**src/rtl/relu_serializer_pkg.sv**
```systemverilog
// Shared defaults and FSM state encoding for the ReLU triplet serializer.
package relu_serializer_pkg;

  localparam int CONV_BIT_DEF = 12;
  localparam int OUT_BIT_DEF  = 8;

  typedef enum logic [1:0] {
    IDLE = 2'd0,
    CH0  = 2'd1,
    CH1  = 2'd2,
    CH2  = 2'd3
  } state_t;

endpackage

```
**src/rtl/relu_quant.sv**
```systemverilog
// One-channel ReLU, divide-by-4 and unsigned saturation (purely combinational).
// Define RELU_ROUND_EN to round half up before saturating instead of truncating.
module relu_quant
  import relu_serializer_pkg::*;
#(
  parameter int CONV_BIT = CONV_BIT_DEF,
  parameter int OUT_BIT  = OUT_BIT_DEF
) (
  input  logic [CONV_BIT+1:0] x,
  output logic [OUT_BIT-1:0]  q
);

  // One spare bit so the rounding increment can never wrap.
  localparam int W = CONV_BIT + 3;

  logic [W-1:0] r;
  logic [W-1:0] s;

  // NOTE: every variable gets a value before any branch, so no latch is inferred.
  always_comb begin
    r = '0;
    if (!x[CONV_BIT+1]) r = {1'b0, x};
`ifdef RELU_ROUND_EN
    s = (r + W'(2)) >> 2;
`else
    s = r >> 2;
`endif
    q = (s > W'((1 << OUT_BIT) - 1)) ? '1 : s[OUT_BIT-1:0];
  end

endmodule

```
**src/rtl/relu_serializer.sv**
```systemverilog
// Quantizes pooled triplets, queues them in a small FIFO and serializes one
// channel per handshake. Rounding mode follows the RELU_ROUND_EN macro (see relu_quant).
module relu_serializer
  import relu_serializer_pkg::*;
#(
  parameter int CONV_BIT   = CONV_BIT_DEF,
  parameter int OUT_BIT    = OUT_BIT_DEF,
  parameter int FIFO_DEPTH = 4,
  parameter int FIFO_AW    = 2
) (
  input  logic                clk,
  input  logic                rst,
  input  logic                valid_in,
  input  logic [CONV_BIT+1:0] avg_value_1,
  input  logic [CONV_BIT+1:0] avg_value_2,
  input  logic [CONV_BIT+1:0] avg_value_3,
  output logic [OUT_BIT-1:0]  data_out,
  output logic [1:0]          ch_out,
  output logic                valid_out,
  input  logic                ready_in,
  output logic                overflow
);

  localparam int CW = FIFO_AW + 1;

  logic [2:0][OUT_BIT-1:0] wr_data;
  logic [2:0][OUT_BIT-1:0] head;
  logic [2:0][OUT_BIT-1:0] mem [FIFO_DEPTH];
  logic [FIFO_AW-1:0]      wr_ptr, rd_ptr;
  logic [CW-1:0]           count, count_nxt;
  logic                    full, push, pop;
  state_t                  state, state_nxt;

  relu_quant #(.CONV_BIT(CONV_BIT), .OUT_BIT(OUT_BIT)) u_quant0 (.x(avg_value_1), .q(wr_data[0]));
  relu_quant #(.CONV_BIT(CONV_BIT), .OUT_BIT(OUT_BIT)) u_quant1 (.x(avg_value_2), .q(wr_data[1]));
  relu_quant #(.CONV_BIT(CONV_BIT), .OUT_BIT(OUT_BIT)) u_quant2 (.x(avg_value_3), .q(wr_data[2]));

  // A pop frees a slot in the same cycle, so a full FIFO still accepts then.
  assign full      = (count == CW'(FIFO_DEPTH));
  assign pop       = (state == CH2) && ready_in;
  assign push      = valid_in && (!full || pop);
  assign count_nxt = count + CW'(push) - CW'(pop);
  assign head      = mem[rd_ptr];

  always_comb begin
    state_nxt = state;
    valid_out = 1'b0;
    ch_out    = 2'd0;
    data_out  = '0;
    case (state)
      IDLE: if (count != '0) state_nxt = CH0;
      CH0: begin
        valid_out = 1'b1;
        data_out  = head[0];
        if (ready_in) state_nxt = CH1;
      end
      CH1: begin
        valid_out = 1'b1;
        ch_out    = 2'd1;
        data_out  = head[1];
        if (ready_in) state_nxt = CH2;
      end
      CH2: begin
        valid_out = 1'b1;
        ch_out    = 2'd2;
        data_out  = head[2];
        // Restart directly at CH0 when anything remains, so entries stream without a bubble.
        if (ready_in) state_nxt = (count_nxt != '0) ? CH0 : IDLE;
      end
      default: state_nxt = IDLE;
    endcase
  end

  // NOTE: sequential state uses non-blocking assignments so every register samples pre-edge values.
  always_ff @(posedge clk) begin
    if (rst) begin
      state    <= IDLE;
      count    <= '0;
      wr_ptr   <= '0;
      rd_ptr   <= '0;
      overflow <= 1'b0;
    end else begin
      state <= state_nxt;
      count <= count_nxt;
      if (push) wr_ptr <= wr_ptr + FIFO_AW'(1);
      if (pop)  rd_ptr <= rd_ptr + FIFO_AW'(1);
      if (valid_in && !push) overflow <= 1'b1;
    end
  end

  // NOTE: storage is left unreset; count gates every read, so stale contents are never visible.
  always_ff @(posedge clk) begin
    if (push) mem[wr_ptr] <= wr_data;
  end

endmodule

```
**config.mk**
```make
export PLATFORM = ihp-sg13g2
export DESIGN_NAME = relu_serializer
export DESIGN_NICKNAME = d
export VERILOG_FILES = /design/src/rtl/relu_serializer_pkg.sv /design/src/rtl/relu_quant.sv /design/src/rtl/relu_serializer.sv
export SDC_FILE = /design/constraint.sdc
export NUM_CORES = 1
export LEC_CHECK = 0
export ABC_AREA = 1
export BUFFER_PORTS_ARGS = -buffer_cell sg13g2_buf_2
export CELL_PAD_IN_SITES_DETAIL_PLACEMENT = 1
export CELL_PAD_IN_SITES_GLOBAL_PLACEMENT = 2
export CORE_MARGIN = 22
export CORE_UTILIZATION = 40
export DETAILED_ROUTE_END_ITERATION = 16
export GPL_TIMING_DRIVEN = 1
export PLACE_DENSITY = 0.86
export SETUP_SLACK_MARGIN = 0.1
export SLEW_MARGIN = 20
export SYNTH_ARGS = -nofsm -noshare
export SYNTH_HDL_FRONTEND = slang
export SYNTH_SLANG_ARGS = --single-unit
```
**constraint.sdc**
```tcl
create_clock -name clk -period 1.9 [get_ports clk]
set_clock_uncertainty 0.1 [all_clocks]
set_input_delay 0.38 -clock clk [delete_from_list [all_inputs] [get_ports clk]]
set_output_delay 0.38 -clock clk [all_outputs]
set_load 0.1 [all_outputs]
```
Word-level counts from Yosys, hierarchy flattened
Memories as Yosys holds them, arrays and structs flattened. A register that Yosys moved wholly into a read port is not among the register bits.
Index checks and enable logic that the tools add are counted.
{"block": "word_totals", "in_bits": 46, "memories": 1, "ram_bits": 96, "out_inout_bits": 12, "regBits": 10}
{"memory": "mem", "depth": 4, "width": 24, "read_ports": 1, "rd_ports_with_merged_regs": 1, "wr": 1, "line_no": "relu_serializer.sv:28", "source": "logic [2:0][OUT_BIT-1:0] mem [FIFO_DEPTH];"}
{"block": "op_classes", "eq_ne": 8, "mux": 19, "addsub": 4, "order_cmp": 3, "n_reduce_logical": 11}
{"operator": "13-bit by 8-bit > comparator with 1-bit output, second input constant", "count": 3}
{"operator": "13-bit two-way mux", "count": 3}
{"operator": "8-bit two-way mux", "count": 3}
{"operator": "8-bit case mux with 3 select lines", "count": 1}
{"operator": "2-bit two-way mux", "count": 6}
{"operator": "2-bit != test, second input constant", "count": 4}
{"operator": "2-bit case mux with 4 select lines", "count": 1}
{"operator": "3-bit nonzero test", "count": 2}
{"operator": "2-bit by 1-bit adder with 2-bit output, second input constant", "count": 2}
{"operator": "2-bit == test, second input constant", "count": 2}
{"operator": "1-bit two-way mux", "count": 4}
{"operator": "2-bit case mux with 2 select lines", "count": 1}
{"operator": "4-bit AND reduction", "count": 1}
{"operator": "3-bit by 1-bit adder with 3-bit output", "count": 1}
{"operator": "3-bit == test, second input constant", "count": 1}
{"operator": "1-bit logical AND", "count": 3}
{"operator": "3-bit OR reduction", "count": 1}
{"operator": "3-bit by 1-bit subtractor with 3-bit output", "count": 1}
{"operator": "2-bit by 1-bit == test with 1-bit output, second input constant", "count": 1}
{"operator": "1-bit logical NOT", "count": 2}
{"operator": "2-bit logical NOT", "count": 1}
{"operator": "1-bit logical OR", "count": 1}

Longest topological paths before layout
Gate-level depths: netlist of run 1.
{"block": "logic_depth", "word_depth": 10, "ltp_mapped": 12}

Cells and area by module
Synthesis of run 1 repeated with hierarchy kept, for this count alone.
{"block": "hier_totals", "cells_unflattened": 704, "hier_area_um2": 10258.6}
{"mod": "relu_serializer", "area_each_um2": 9594.5, "seq_area_each_um2": 5290.8, "n_inst": 1, "cells_per_inst": 620}
{"mod": "relu_quant", "area_each_um2": 221.4, "seq_area_each_um2": 0.0, "n_inst": 3, "cells_per_inst": 28}

Least setup slack after synthesis of run 1
Ideal clock, no wire load.
{"block": "synth_timing", "path_kind": "register to output", "start": "register state[1]", "end": "output port data_out[0]", "path_buffers": 1, "setup_slack_ps": -279, "stages_incl_launch_ff": 7, "arrival_ps": 1699, "cell_sequence": "dfrbpq_1 buf_8 inv_1 nor2_1 inv_1 a21oi_1 or3_1"}
{"block": "synth_between", "elab_chain_len": 2, "word_cells_on_any_way": 4, "cone_classes": "eq/ne: 3; mux: 1"}
{"item": "start: declaration", "line_no": "relu_serializer.sv:32", "source": "state_t state, state_nxt;"}
{"item": "start signal: assignment", "line_no": "relu_serializer.sv:83", "source": "state <= state_nxt;"}
{"item": "2-bit == test / 2-bit by 1-bit == test with 1-bit output (equally long branches)", "line_no": "relu_serializer.sv:50", "source": "case (state)"}
{"item": "8-bit case mux with 3 select lines *", "line_no": "relu_serializer.sv:50"}
{"item": "end: declaration", "line_no": "relu_serializer.sv:17", "source": "output logic [OUT_BIT-1:0] data_out,"}
Every way passes the cells marked *; elsewhere a longest branch is shown, timed or not.

==> flow_results.org, run 1 <==
** Clock network
- H-tree levels :: 4
- The clock reaches the later pin of the worst-skew pair after 0.30 ns.
- TritonCTS clock tree :: done
- Root cell of the clock tree :: buf_8
- Deepest clock path buffer count :: 2
- After clock tree synthesis, the clock-pin slew on the worst setup and hold paths is 0.03 ns.
- Counting every sink on the clock net gives 108.
- The number of clock buffers added by TritonCTS is 17.

** STA
- The total count of max-transition violations in the final report came to 0.
- Worst setup slack after layout :: 0.1215 ns
- After layout, the worst path uses 93.60% of the clock period.
- Relative slew slack :: 81.62%
- Setup violations remaining at the end of the flow were counted as 0.
- After routing, the total negative slack on setup checks comes to 0 ns.
- Setup repair after global routing missed its margin :: yes
- Worst-case hold slack :: 0.1410 ns
- Measured slew at the worst slew-check pin :: 0.4610 ns
- Final Hold Violating Endpoints :: 0
- The smallest clock period supported by the final layout is computed as 1.778 ns.
- Number of max-fanout violations in the final report :: 1
- For this run, the top clock speed supported by timing is 562.3 MHz.

** Route
- Iteration-0 DRC Markers :: 165
- Metal3 Wirelength :: 8590 um
- Routed length per instance :: 25.50 um
- Total Metal4 wirelength after detailed routing :: 273 um
- The detailed router placed 4382 vias in this run.
- Count of unresolved DRC violations after routing :: 0
- Avg Vias per Cell :: 5.512
- The first detailed-routing pass ran for 4 iterations.
- DRT Wirelength :: 20280 um
- For this block, wires on Metal2 add up to 11410 um.
- Number of nets still failing antenna checks after routing :: 0

** Global routing
- Global-route wire length before repair :: 31610 um
- Antenna violations before repair :: 0
- Largest net degree at the start of global routing :: 17
- Global routing consumed, over all layers together, 6.779% of the routing resources.
- GRT overflow :: 0
- Number of global-route vias before repair :: 4727

** Die
- Tap Count :: 0
- Ports :: 58
- The die is 202.1 um wide.
- The floorplan has 41 rows.
- In this run the vertical extent of the chip is 202.1 um.
- Initial standard-cell utilization of the core :: 40.83%
- The floorplan step defined a die boundary enclosing 0.04083 mm^2.
- Area of the placeable core :: 0.02447 mm^2

** Power and ir drop
- Clock share of power :: 25.2%
- Combinational fraction of design power :: 18.0%
- Internal Pwr Total :: 6038 uW
- Peak VDD IR :: 11.79 mV
- For this design the total switching power over the nets is 1624 uW.
- In this run the static leakage power is 0.7446 uW.
- PwrDens :: 600.0 mW/mm^2
- In this run, flip-flops and latches consume 56.8% of the power.
- Sw frac :: 21.20%

** Critical path
- Startpoint kind of the worst setup timing path :: flip-flop
- Max Fanout on Critical Path :: 8
- Data arrival time of the critical path :: 1.30 ns
- Levels on crit path :: 7
- The largest individual stage delay along the critical path comes from the cell or3_1.
- Traced cell by cell, the critical path runs through inv_4 > buf_16 > buf_16 > o21ai_1 > a21oi_2 > or3_1 > buf_16.
- The cell that appears most often on the critical path is buf_16.
- The worst setup path is captured at an output pin.
- Data on the critical path is required at its endpoint by 1.42 ns.
- Together, buffers and inverters on the worst path number 4.
- Start-to-end type of the worst setup path :: flip-flop to output pin
- In this design, the stage delay of the slowest critical-path cell is 0.23 ns.
- Broken down by cell family, the worst path's largest delay share belongs to buffers and inverters.
- Path depth of the worst reg2reg path :: 8

** Place
- At the placement stage, the worst setup path has a slack of 0.2013 ns.
- RePlAce Congestion :: 0.5329
- Port Buffer Count :: 51
- Once placement finished, the instance area stood at 0.01143 mm^2.
- Placed insts :: 771
- HPWL after DPL :: 15490 um

** Run status
- Failing checks :: fanout limit
- The flow ran to the end, but the final reports show violations.

** Yosys
- For this run, the number of Yosys warnings is 1.
- Number of instances in the synthesized netlist :: 596
- Synthesis inferred 108 register bits.
- Mean cell area of the mapped netlist :: 16.77 um^2
- Area of the mapped netlist :: 0.009994 mm^2
- Fraction of the yosys area taken by sequential cells :: 52.94%
- The synthesized netlist contains 23 unique library cells.

** Run
- Max-cap violations in this run came to 0.

** Worst hold path
- The worst hold path was traced through 2 stages.
- Path type of the worst min-delay path :: primary input to flip-flop

** Layout
- In the final layout, the share of cells above drive strength 1 is 17.74%.
- The area growth from synthesis to layout is 27.80%.
- Cell area after layout :: 0.01277 mm^2
- After the last flow step, the layout net total stands at 839.
- Ant diodes :: 0
- Excluding fillers, the count of instances in the completed layout stands at 795.
==> logic make-up after synthesis <==
group                  Yosys count  share of synthesized area (%)
flip-flops                     108                          52.94
multiplexers                    48                          8.715
buffers and inverters          129                          10.71
AO/OA/AOI/OAI                  203                          18.43
AND/OR/NAND/NOR                105                          8.842
XOR/XNOR                         2                         0.2905
other                            1                        0.07262
==> worst paths after layout <==
| check | start | to | slack (ns) |
|---|---|---|---|
| min | rst | count[2] | 0.14 |
| max reg2reg | state[1] | mem[3][1] | 0.39 |
| min reg2reg | overflow | overflow | 0.20 |
| max | flip-flop | data_out[2] | 0.12 |
==> per-layer routing <==
metal / vias up / GRT usage (%) / share of wire (%)
Metal5: - / 0 / 0
Metal4: 0 / 0 / 1.3
Metal3: 39 / 10.53 / 42
Metal2: 1990 / 17.35 / 56
Metal1: 2353 / - / -
==> what timing repair did <==
| item | in CTS | in global routing |
|---|---|---|
| endpoints found under the setup margin | 8 | 8 |
| hold buffers | 0 | 0 |
| setup buffers | 1 | 2 |
| resized for setup | 60 | 26 |
| pin swaps | 17 | 26 |
==> area by class of cell <==
type                            count  area, um^2
Clock buffer                       17       749.3
Clock inverter                      4       21.77
Fill cell                        1628       11700
Inverter                           89       508.0
Multi-Input combinational cell    358        3752
Sequential cell                   108        5296
Tie cell                          108       783.8
Timing Repair Buffer              111        1660
==> power by group through the flow <==
stage	registers (uW)	logic, uW	clock network [uW]
finish	4360	1380	1930
global route	4400	1510	2050
CTS	4360	1370	1960
detailed placement	4390	1320	0
global placement	4350	1280	0
floorplan	4310	955	0
==> registers in the layout, summed over array words and instances (netlist names), named ones only <==
name	cells
mem	96
count	3
rd_ptr	2
state	2
wr_ptr	2
overflow	1
==> worst reg2reg max path: stages (launching register included) <==
cell and delay (ns):
dfrbpq_1 0.25, nand3_1 0.13, nand3_1 0.09, nand2_2 0.11, inv_4 0.04, nand2_2 0.07, nor2_2 0.16, buf_1 0.24
mux2_1 0.21
==> synthesized netlist by cell type, drive strengths merged <==
library cell / n / area share, %
a21oi: 105 / 9.5
buf: 40 / 5.8
dfrbpq: 108 / 53
inv: 89 / 4.9
mux2: 48 / 8.7
nand2: 63 / 4.7
nand2b: 3 / 0.27
nand3: 9 / 0.82
nor2: 9 / 0.76
nor2b: 3 / 0.27
nor3: 10 / 0.98
o21ai: 98 / 8.9
or3: 8 / 1.0
tiehi: 1 / 0.073
xnor2: 2 / 0.29
==> metrics by stage <==
stage	util (%)	total power, uW
5_1_grt	52.18	7968
3_3_place_gp	46.71	5630
4_1_cts	51.12	7693
2_1_floorplan	-	5263
3_5_place_dp	46.71	5710
6_report	52.18	7662
==> layout by cell type, fill, tap and decap left out, types with 2 or more instances in the layout <==
cell type,count
tiehi,108
dfrbpq_1,105
o21ai_1,98
inv_1,88
a21oi_1,83
nand2_1,58
buf_2,52
mux2_1,48
buf_16,29
buf_1,27
a21oi_2,22
buf_8,15
nand3_1,9
nor3_1,9
or3_1,8
nand2_2,5
nor2_1,5
buf_4,5
nor2_2,4
inv_4,4
nor2b_1,3
nand2b_1,3
dfrbpq_2,3
xnor2_1,2
(Power assumes the default switching activity.)
==> run 2: changes to the inputs <==
--- a/config.mk
+++ b/config.mk
@@ -5,15 +5,15 @@
 export SDC_FILE = /design/constraint.sdc
 export NUM_CORES = 1
 export LEC_CHECK = 0
-export ABC_AREA = 1
 export BUFFER_PORTS_ARGS = -buffer_cell sg13g2_buf_2
 export CELL_PAD_IN_SITES_DETAIL_PLACEMENT = 1
 export CELL_PAD_IN_SITES_GLOBAL_PLACEMENT = 2
 export CORE_MARGIN = 22
-export CORE_UTILIZATION = 40
+export CORE_UTILIZATION = 47
 export DETAILED_ROUTE_END_ITERATION = 16
 export GPL_TIMING_DRIVEN = 1
-export PLACE_DENSITY = 0.86
+export MAX_ROUTING_LAYER = Metal4
+export PLACE_DENSITY = 0.91
 export SETUP_SLACK_MARGIN = 0.1
 export SLEW_MARGIN = 20
 export SYNTH_ARGS = -nofsm -noshare
==> constraint.sdc (replaced) <==
create_clock -name clk -period 2.2 [get_ports clk]
set_clock_uncertainty 0.1 [all_clocks]
set_input_delay 0.44 -clock clk [delete_from_list [all_inputs] [get_ports clk]]
set_output_delay 0.44 -clock clk [all_outputs]
set_load 0.1 [all_outputs]
==> run 2 against run 1 <==
Compared with the run above: register-to-register slack gained 0.09 ns; setup slack gained 0.077 ns; worst hold slack gained 0.045 ns; count of clock-buffer cells in the layout is the same; largest cell class unchanged; area after synthesis shrank 2.1%; non-clock buffer count shrank 29; global-route usage grew 2.5 points; the run still ends with fanout limit unresolved; sequential share of layout area grew 4.7 points; via count shrank 24%; design area shrank 10%; sequential power shrank 20%; die area shrank 13%.
==> flow_results.org, run 2 <==
** Run status
- Run status :: finished with violations
- Failing checks :: fanout limit

** Die
- The effective utilization at floorplan was 48.58% (+7.7 points).
- The total number of placement rows came to 37 (-9.8%).
- The die extent in y was 188.3 um (-6.8%).
- The die area was 0.03545 mm^2 (-13%).
- Area of the placeable core :: 0.02014 mm^2 (-18%)
- Tap Count :: 0 (unchanged)
- The die outline width is 188.3 um (-6.8%).
- Ports :: 58 (unchanged)

** Critical path
- In this run the critical register-to-register path is launched from state[1].
- Levels on crit path :: 6 (-1)
- Max Fanout on Critical Path :: 6 (-2)
- By startpoint and endpoint, the worst setup path is classified as flip-flop to output pin.
- Path depth of the worst reg2reg path :: 5 (-3)
- Crit path largest cell delay :: 0.26 ns (+0.03 ns)
- Required @ worst endpoint :: 1.66 ns (+0.24 ns)
- Walking the worst path, the cells encountered are buf_4 > buf_2 > mux4_1 > nand2_1 > nand2_1 > buf_4.
- Data arrival time of the critical path :: 1.46 ns (+0.16 ns)
- Largest delay share family, worst path :: buffers and inverters
- STA classifies the critical path startpoint as a flip-flop.
- Crit path buffers/inverters :: 3 (-1)
- The slowest stage of the critical path is the mux4_1 cell.
- Endpoint kind of the worst setup timing path :: output pin

** Clock network
- The clock insertion delay at the later pin of the skew report was 0.30 ns (about the same).
- The number of sinks handled by clock tree synthesis was 108 (unchanged).
- The maximum buffer depth of the clock tree is 2 (unchanged).
- TritonCTS built the clock tree.
- Clock-pin slew on the worst setup and hold paths :: 0.03 ns (about the same)
- The H-tree level count came to 4 (unchanged).
- Root cell of the clock tree :: buf_8
- CTS Buf Count :: 17 (unchanged)
- Post-CTS setup buffer count :: 0 (-1)

** Layout
- Share of the core filled with cells in the final layout :: 56.85% (+4.7 points)
- Area of all sequential standard cells :: 0.005291 mm^2 (-0.10%)
- Ant diodes :: 0 (unchanged)
- The flip-flop count of the largest register, all copies and words added came to 96 (unchanged).
- Area taken by multi-input logic gates :: 0.003703 mm^2 (-1.3%)
- The count of nets after finishing was 623 (-26%).
- Top register by number of flip-flops :: mem
- Largest registers :: mem (96), count (3)
- The ratio of cells with drive above 1 in the final layout came to 13.64% (-4.1 points).
- Area delta synth->final :: 17.03%
- The final cell count without fillers was 579 (-27%).
- In the layout the commonest cells are dfrbpq_1 (108), tiehi (108), mux2_1 (98).
- The number of filler cells placed in the layout is 1209 (-26%).

** Yosys
- Synth area leaders :: dfrbpq_1 (54%), mux2_1 (18%), mux4_1 (9.3%), buf_16 (3.7%), a21oi_1 (2.8%)
- In the synthesized netlist the dominant register cell turns out to be dfrbpq_1.
- Counting instances in the post-synthesis netlist gives the leading cell types as dfrbpq_1 (108), mux2_1 (98), a21oi_1 (30), inv_1 (29), mux4_1 (24).
- The average footprint of a synthesized cell is 24.34 um^2 (+45%).
- Fraction of the yosys area taken by sequential cells :: 54.08% (+1.1 points)
- Number of instances in the synthesized netlist :: 402 (-33%)
- The synthesized design spends more area on one cell type than any other, namely dfrbpq_1.
- Warning count from the yosys run :: 1 (unchanged)
- The share of the synthesized area in the top cell type came to 54.08% (+1.1 points).
- Area of the mapped netlist :: 0.009783 mm^2 (-2.1%)
- The number of synthesized register bits came to 108 (unchanged).
- Yosys cell types :: 28 (+22%)
- By instance count, the leading cell after synthesis is dfrbpq_1.

** Place
- The HPWL after detailed placement was 12880 um (-17%).
- The quantity of I/O buffers inserted on ports was 51 (unchanged).
- The worst setup slack after placement is 0.2594 ns (+0.05814 ns).
- Placed insts :: 558 (-28%)
- RePlAce Congestion :: 0.6319 (+19%)

** STA
- Setup total negative slack :: 0 ns (unchanged)
- The total count of max-transition violations in the final report is 0 (unchanged).
- Worst setup slack after layout :: 0.1981 ns (+0.07660 ns)
- The hold violation total from the final report is 0 (unchanged).
- The max-fanout violation count came to 1 (unchanged).
- Timing would allow up to 499.5 MHz.
- After layout, the minimum clock period comes to 2.002 ns.
- Measured slew at the worst slew-check pin :: 0.4986 ns (+0.03763 ns)
- The number of setup violations in the final report is 0 (unchanged).
- Relative slew slack :: 80.12% (-1.5 points)
- Final period util :: 90.99%
- Setup repair after global routing could not meet its margin everywhere.

** Route
- The number of vias in the routed layout is 3339 (-24%).
- Count of unresolved DRC violations after routing :: 0 (unchanged)
- DRT Wirelength :: 17030 um (-16%)
- Metal2 Routed Length :: 9767 um (-14%)
- Routed length per instance :: 29.42 um (+15%)
- The count of TritonRoute iterations in the first routing pass came to 4 (unchanged).
- The post-detailed-route via-to-cell ratio is 5.767 (+4.6%).
- Total Metal4 wirelength after detailed routing :: 166 um (-39%)
- Number of nets still failing antenna checks after routing :: 0 (unchanged)
- Metal3 Wirelength :: 7098 um (-17%)
- Iteration-0 DRC Markers :: 179 (+8.5%)

** Power and ir drop
- PwrDens :: 510.4 mW/mm^2 (-15%)
- The overall power consumption was 5843 uW (-24%).
- The maximum vdd drop was 10.66 mV (-9.6%).
- Cell leakage power :: 0.5678 uW (-24%)

** Global routing
- The first-pass GRT wire length is 26590 um (-16%).
- The global-route total usage across every layer was 9.239% (+2.5 points).
- The total grt overflow came to 0 (unchanged).
- Antenna violations before repair :: 0 (unchanged)
- Number of global-route vias before repair :: 3695 (-22%)
- Largest net degree at the start of global routing :: 17 (unchanged)

** Worst hold path
- The min-delay analysis places its worst path in the category flip-flop to flip-flop.
- Startpoint of the most critical hold path :: overflow
- Number of cells on the worst hold path :: 2 (unchanged)

** Run
- Max_cap viols :: 0 (unchanged)
==> run 2: changes by cell type in the layout (fill, tap and decap cells not counted), moves of 13 or more <==
cell,delta
mux4_1,+24
nand2_1,-41
mux2_1,+50
buf_8,-14
buf_16,-13
inv_1,-55
a21oi_1,-53
a21oi_2,-22
o21ai_1,-94
==> run 2: cell families after synthesis <==
logic type / Yosys count / share of synthesized area, %
AOI/OAI and AO/OA: 43 / 4.188
xor gates and xnor gates: 4 / 0.5935
buffers and inverters: 62 / 8.031
DFF: 108 / 54.08
muxes: 122 / 27.52
other: 1 / 0.07419
and+or+nand+nor: 62 / 5.508
==> run 2: metrics by stage <==
stage	cell area, um^2	hold slack (ns)
after floorplan	10560	0.1987
after global placement	10640	0.1822
after detailed placement	10640	0.1848
after CTS	11430	0.1795
after global routing	11450	0.1957
final	11450	0.1863
==> run 2: tightest hold or removal path, delay by kind of cell, from the launching register on <==
kind               cells  cell delay, ns
DFF                    1            0.18
and+or+nand+nor        1            0.03
AOI/OAI and AO/OA      1            0.04
==> run 2: timing repair <==
action | in CTS | in global routing
resized for setup | 5 | 4
endpoints found under the setup margin | 5 | 4
hold buffers | 0 | 0
==> run 2: per-layer routing <==
| metal | vias up | track usage (%) | share of wire [%] |
|---|---|---|---|
| Metal5 | - | - | 0 |
| Metal4 | 0 | 0 | 0.97 |
| Metal3 | 24 | 9.746 | 42 |
| Metal2 | 1519 | 17.82 | 57 |
| Metal1 | 1796 | - | - |
==> run 2: layout make-up <==
class | count | area share [%]
clock buffers | 17 | 6.545
flip-flops and latches | 108 | 46.21
tie cells | 108 | 6.846
inverters | 29 | 1.379
multi-input cells | 231 | 32.35
repair buffers | 82 | 6.482
clock inverters | 4 | 0.1902
==> run 2: power by group <==
part           total, uW  internal [uW]  switching (uW)
Combinational        706            385             321
Sequential          3490           3310             178
Clock               1650           1090             552
==> run 2: path summary, 6_finish.rpt <==
check	slack, ns	to
min reg2reg	0.19	overflow
min	0.19	overflow
max	0.20	data_out[2]
max reg2reg	0.48	mem[3][21]
==> run 3: changes to the inputs <==
==> constraint.sdc (replaced) <==
create_clock -name clk -period 2.2 [get_ports clk]
set_clock_uncertainty 0.1 [all_clocks]
set_input_delay 0.22 -clock clk [delete_from_list [all_inputs] [get_ports clk]]
set_output_delay 0.22 -clock clk [all_outputs]
set_load 0.1 [all_outputs]
==> run 3 against run 2 <==
Compared with the run above: via count hardly changed; the flow still finishes with violations (fanout limit); critical path type unchanged; clock power about the same; core utilization is 0.22 points lower; largest cell class unchanged; worst hold slack lost 0.082 ns.
==> flow_results.org, run 3 (synthesis gave the netlist of run 2 again) <==
** Run status
- Run status :: finished with violations
- Failing checks :: fanout limit

** Global routing
- Global-route wire length before repair :: 27760 um (+4.4%)
- Number of global-route vias before repair :: 3766 (+1.9%)
- The total grt overflow came to 0 (unchanged).
- Total Routing Usage GR :: 9.592% (+0.35 points)
- Largest net degree at the start of global routing :: 17 (unchanged)
- The number of antenna violations at the first check in global routing is 0 (unchanged).

** STA
- Setup repair after global routing missed its margin :: no
- Relative slew slack :: 80.73% (+0.61 points)
- The setup slack of the critical path after layout came to 0.2315 ns (+0.03334 ns).
- The setup total negative slack came to 0 ns (unchanged).
- The minimum clock period came to 1.969 ns (-0.03334 ns).
- The hold violation total from the final report is 0 (unchanged).
- Number of max-fanout violations in the final report :: 1 (unchanged)
- Setup violations, final :: 0 (unchanged)
- Measured slew at the worst slew-check pin :: 0.4832 ns (-0.01541 ns)
- Final period util :: 89.48% (-1.5 points)
- Final-report max-slew violation count :: 0 (unchanged)
- The final hold slack is 0.1044 ns (-0.08187 ns).
- The highest attainable clock frequency came to 508.0 MHz (+1.7%).

** Power and ir drop
- The portion of total power attributed to sequential cells was 59.7% (about the same).
- The net switching component of the power is 1074 uW (+2.2%).
- Cell leakage power :: 0.5672 uW (about the same)
- Sw frac :: 18.33% (+0.34 points)
- The maximum vdd drop was 21.90 mV (+110%).
- Clock share of power :: 28.2% (about the same)
- The power density of the placed cells was 513.8 mW/mm^2 (+0.68%).
- Internal Pwr Total :: 4786 uW (-0.12%)
- The relative contribution of combinational cells to total power was 12.1% (about the same).

** Clock network
- The H-tree level count was 4 (unchanged).
- TritonCTS built the clock tree.
- Deepest clock path buffer count :: 2 (unchanged)
- The clock insertion delay at the later pin of the skew report was 0.29 ns (about the same).
- Root cell of the clock tree :: buf_8
- Clock-pin slew on the worst setup and hold paths :: 0.03 ns (about the same)
- Post-CTS setup buffer count :: 0 (unchanged)
- The number of sinks handled by clock tree synthesis is 108 (unchanged).
- The TritonCTS buffer count was 17 (unchanged).

** Critical path
- Worst-path cell chain :: buf_4 > mux4_1 > a22oi_1 > nand2_1 > buf_2
- The critical path is of the flip-flop to output pin type.
- Max Fanout on Critical Path :: 7 (+1)
- Crit path largest cell delay :: 0.33 ns (+0.07 ns)
- Register-to-Register Setup Slack :: 0.38 ns (-0.10 ns)
- The depth of the most critical reg-to-reg path was 5 (unchanged).
- Endpoint kind of the worst setup timing path :: output pin
- Startpoint kind of the worst setup timing path :: flip-flop
- The worst register-to-register path ends at mem[3][8].
- The signal arrival time at the worst endpoint is 1.65 ns (+0.19 ns).
- Largest delay share family, worst path :: buffers and inverters
- Slowest cell on the critical path :: dfrbpq_1
- Crit path buffers/inverters :: 2 (-1)
- In this run the critical register-to-register path is launched from state[1].
- The required time at the endpoint of the critical path was 1.88 ns (+0.22 ns).

** Place
- Post-placement setup slack :: 0.4498 ns (+0.1904 ns)
- The HPWL after detailed placement is 13310 um (+3.4%).
- RePlAce Congestion :: 0.6280 (-0.62%)
- Port Buffer Count :: 51 (unchanged)
- The total placed instance area came to 0.01061 mm^2 (-0.24%).

** Route
- The count of TritonRoute iterations in the first routing pass is 4 (unchanged).
- Iteration-0 DRC Markers :: 156 (-13%)
- The DRC violation count after routing is 0 (unchanged).
- Number of nets still failing antenna checks after routing :: 0 (unchanged)
- The total wire length after detailed routing was 17750 um (+4.2%).
- Avg Vias per Cell :: 5.773 (+0.11%)
- The number of vias in the routed layout was 3337 (-0.060%).
- The routed length per instance is 30.71 um (+4.4%).

** Die
- The die area came to 0.03545 mm^2 (unchanged).
- Row Count :: 37 (unchanged)
- Die extent in x :: 188.3 um (unchanged)
- The count of pins on the block boundary was 58 (unchanged).
- The well tap count was 0 (unchanged).
- Initial standard-cell utilization of the core :: 48.58% (unchanged)
- The area of the core was 0.02014 mm^2 (unchanged).
- Chip height :: 188.3 um (unchanged)

** Layout
- The count of nets after finishing came to 622 (-0.16%).
- Largest registers :: mem (96), count (3)
- The utilization after layout was 56.63% (-0.22 points).
- Fraction of final layout cells sized beyond drive strength 1 :: 12.63% (-1.0 points)
- Area delta synth->final :: 16.58%
- More flip-flops sit in one register than any other, and that register is mem.
- Flip-flop count of the largest register, all copies and words added :: 96 (unchanged)
- The final standard cell area without fillers came to 0.01141 mm^2 (-0.38%).
- The number of diodes is 0 (unchanged).
- Commonest cells after routing, fill and taps aside :: dfrbpq_1 (108), tiehi (108), mux2_1 (98)
- The number of filler cells placed in the layout came to 1215 (+0.50%).

** Run
- The count of max-cap constraint violations came to 0 (unchanged).

** Worst hold path
- Worst Hold Path EP :: state[0]
- The cell count of the worst hold path is 3 (+1).
- The startpoint identified for the worst hold timing path is ready_in.
- The tightest min-delay check is of the primary input to flip-flop type.
==> run 3: cell types whose count changed in the layout (fill, tap and decap cells not counted) <==
| cell | previous run | this run |
|---|---|---|
| nor2b_2 | 1 | 0 |
| buf_1 | 22 | 25 |
| buf_4 | 7 | 1 |
| nor2b_1 | 3 | 4 |
| buf_2 | 53 | 54 |
| dlygate4sd3_1 | 0 | 1 |
==> run 3: how the worst max path moves through the flow <==
stage                         start     endpoint  slack, ns  depth (start not counted)
after detailed placement   ready_in    mem[3][8]       0.45                          6
final                     flip-flop  data_out[6]       0.23                          5
after global routing      flip-flop  data_out[4]       0.14                          5
after global placement     ready_in    mem[3][9]       0.46                          6
after floorplan           flip-flop  data_out[3]       0.52                          5
after CTS                 flip-flop  data_out[6]       0.15                          5
==> run 3: metrics by stage <==
stage	instances	power [uW]
after detailed placement	556	4222
after floorplan	509	4045
after global routing	578	6056
final	578	5861
after global placement	556	4176
after CTS	578	5898
==> run 3: layout make-up <==
type / instances / area [um^2] / area share [%]
clock inverter: 4 / 21.77 / 0.1909
inverter: 29 / 157.9 / 1.384
timing repair buffer: 81 / 702.2 / 6.157
clock buffer: 17 / 749.3 / 6.570
sequential: 108 / 5291 / 46.39
multi-input combinational: 231 / 3700 / 32.44
tie: 108 / 783.8 / 6.872
==> run 3: repair_timing <==
action | 4_1_cts | 5_1_grt
endpoints found under the hold margin | 2 | 0
hold buffers | 1 | 0
gates resized for setup | 0 | 1
endpoints found under the setup margin | 0 | 1
==> run 3: worst reg2reg max path, stage delays in order, from the launching register on <==
cell,delay (ns)
dfrbpq_1,0.27
nand3_1,0.22
nand3_1,0.17
nand4_1,0.43
buf_1,0.32
mux2_1,0.19
==> run 3: power by group through the flow <==
stage                     registers (uW)  logic (uW)  clock network [uW]
after floorplan                     3440         605                   0
after global placement              3500         678                   0
after detailed placement            3520         698                   0
after CTS                           3510         712                1680
after global routing                3540         767                1750
final                               3500         707                1650
==> run 3: layer usage <==
| metal | wire length, um | up-vias | global-route usage [%] |
|---|---|---|---|
| Metal5 | 0 | - | - |
| Metal2 | 10460 | 1526 | 18.67 |
| Metal1 | - | 1792 | - |
| Metal4 | 154 | 0 | 0 |
| Metal3 | 7132 | 19 | 9.987 |
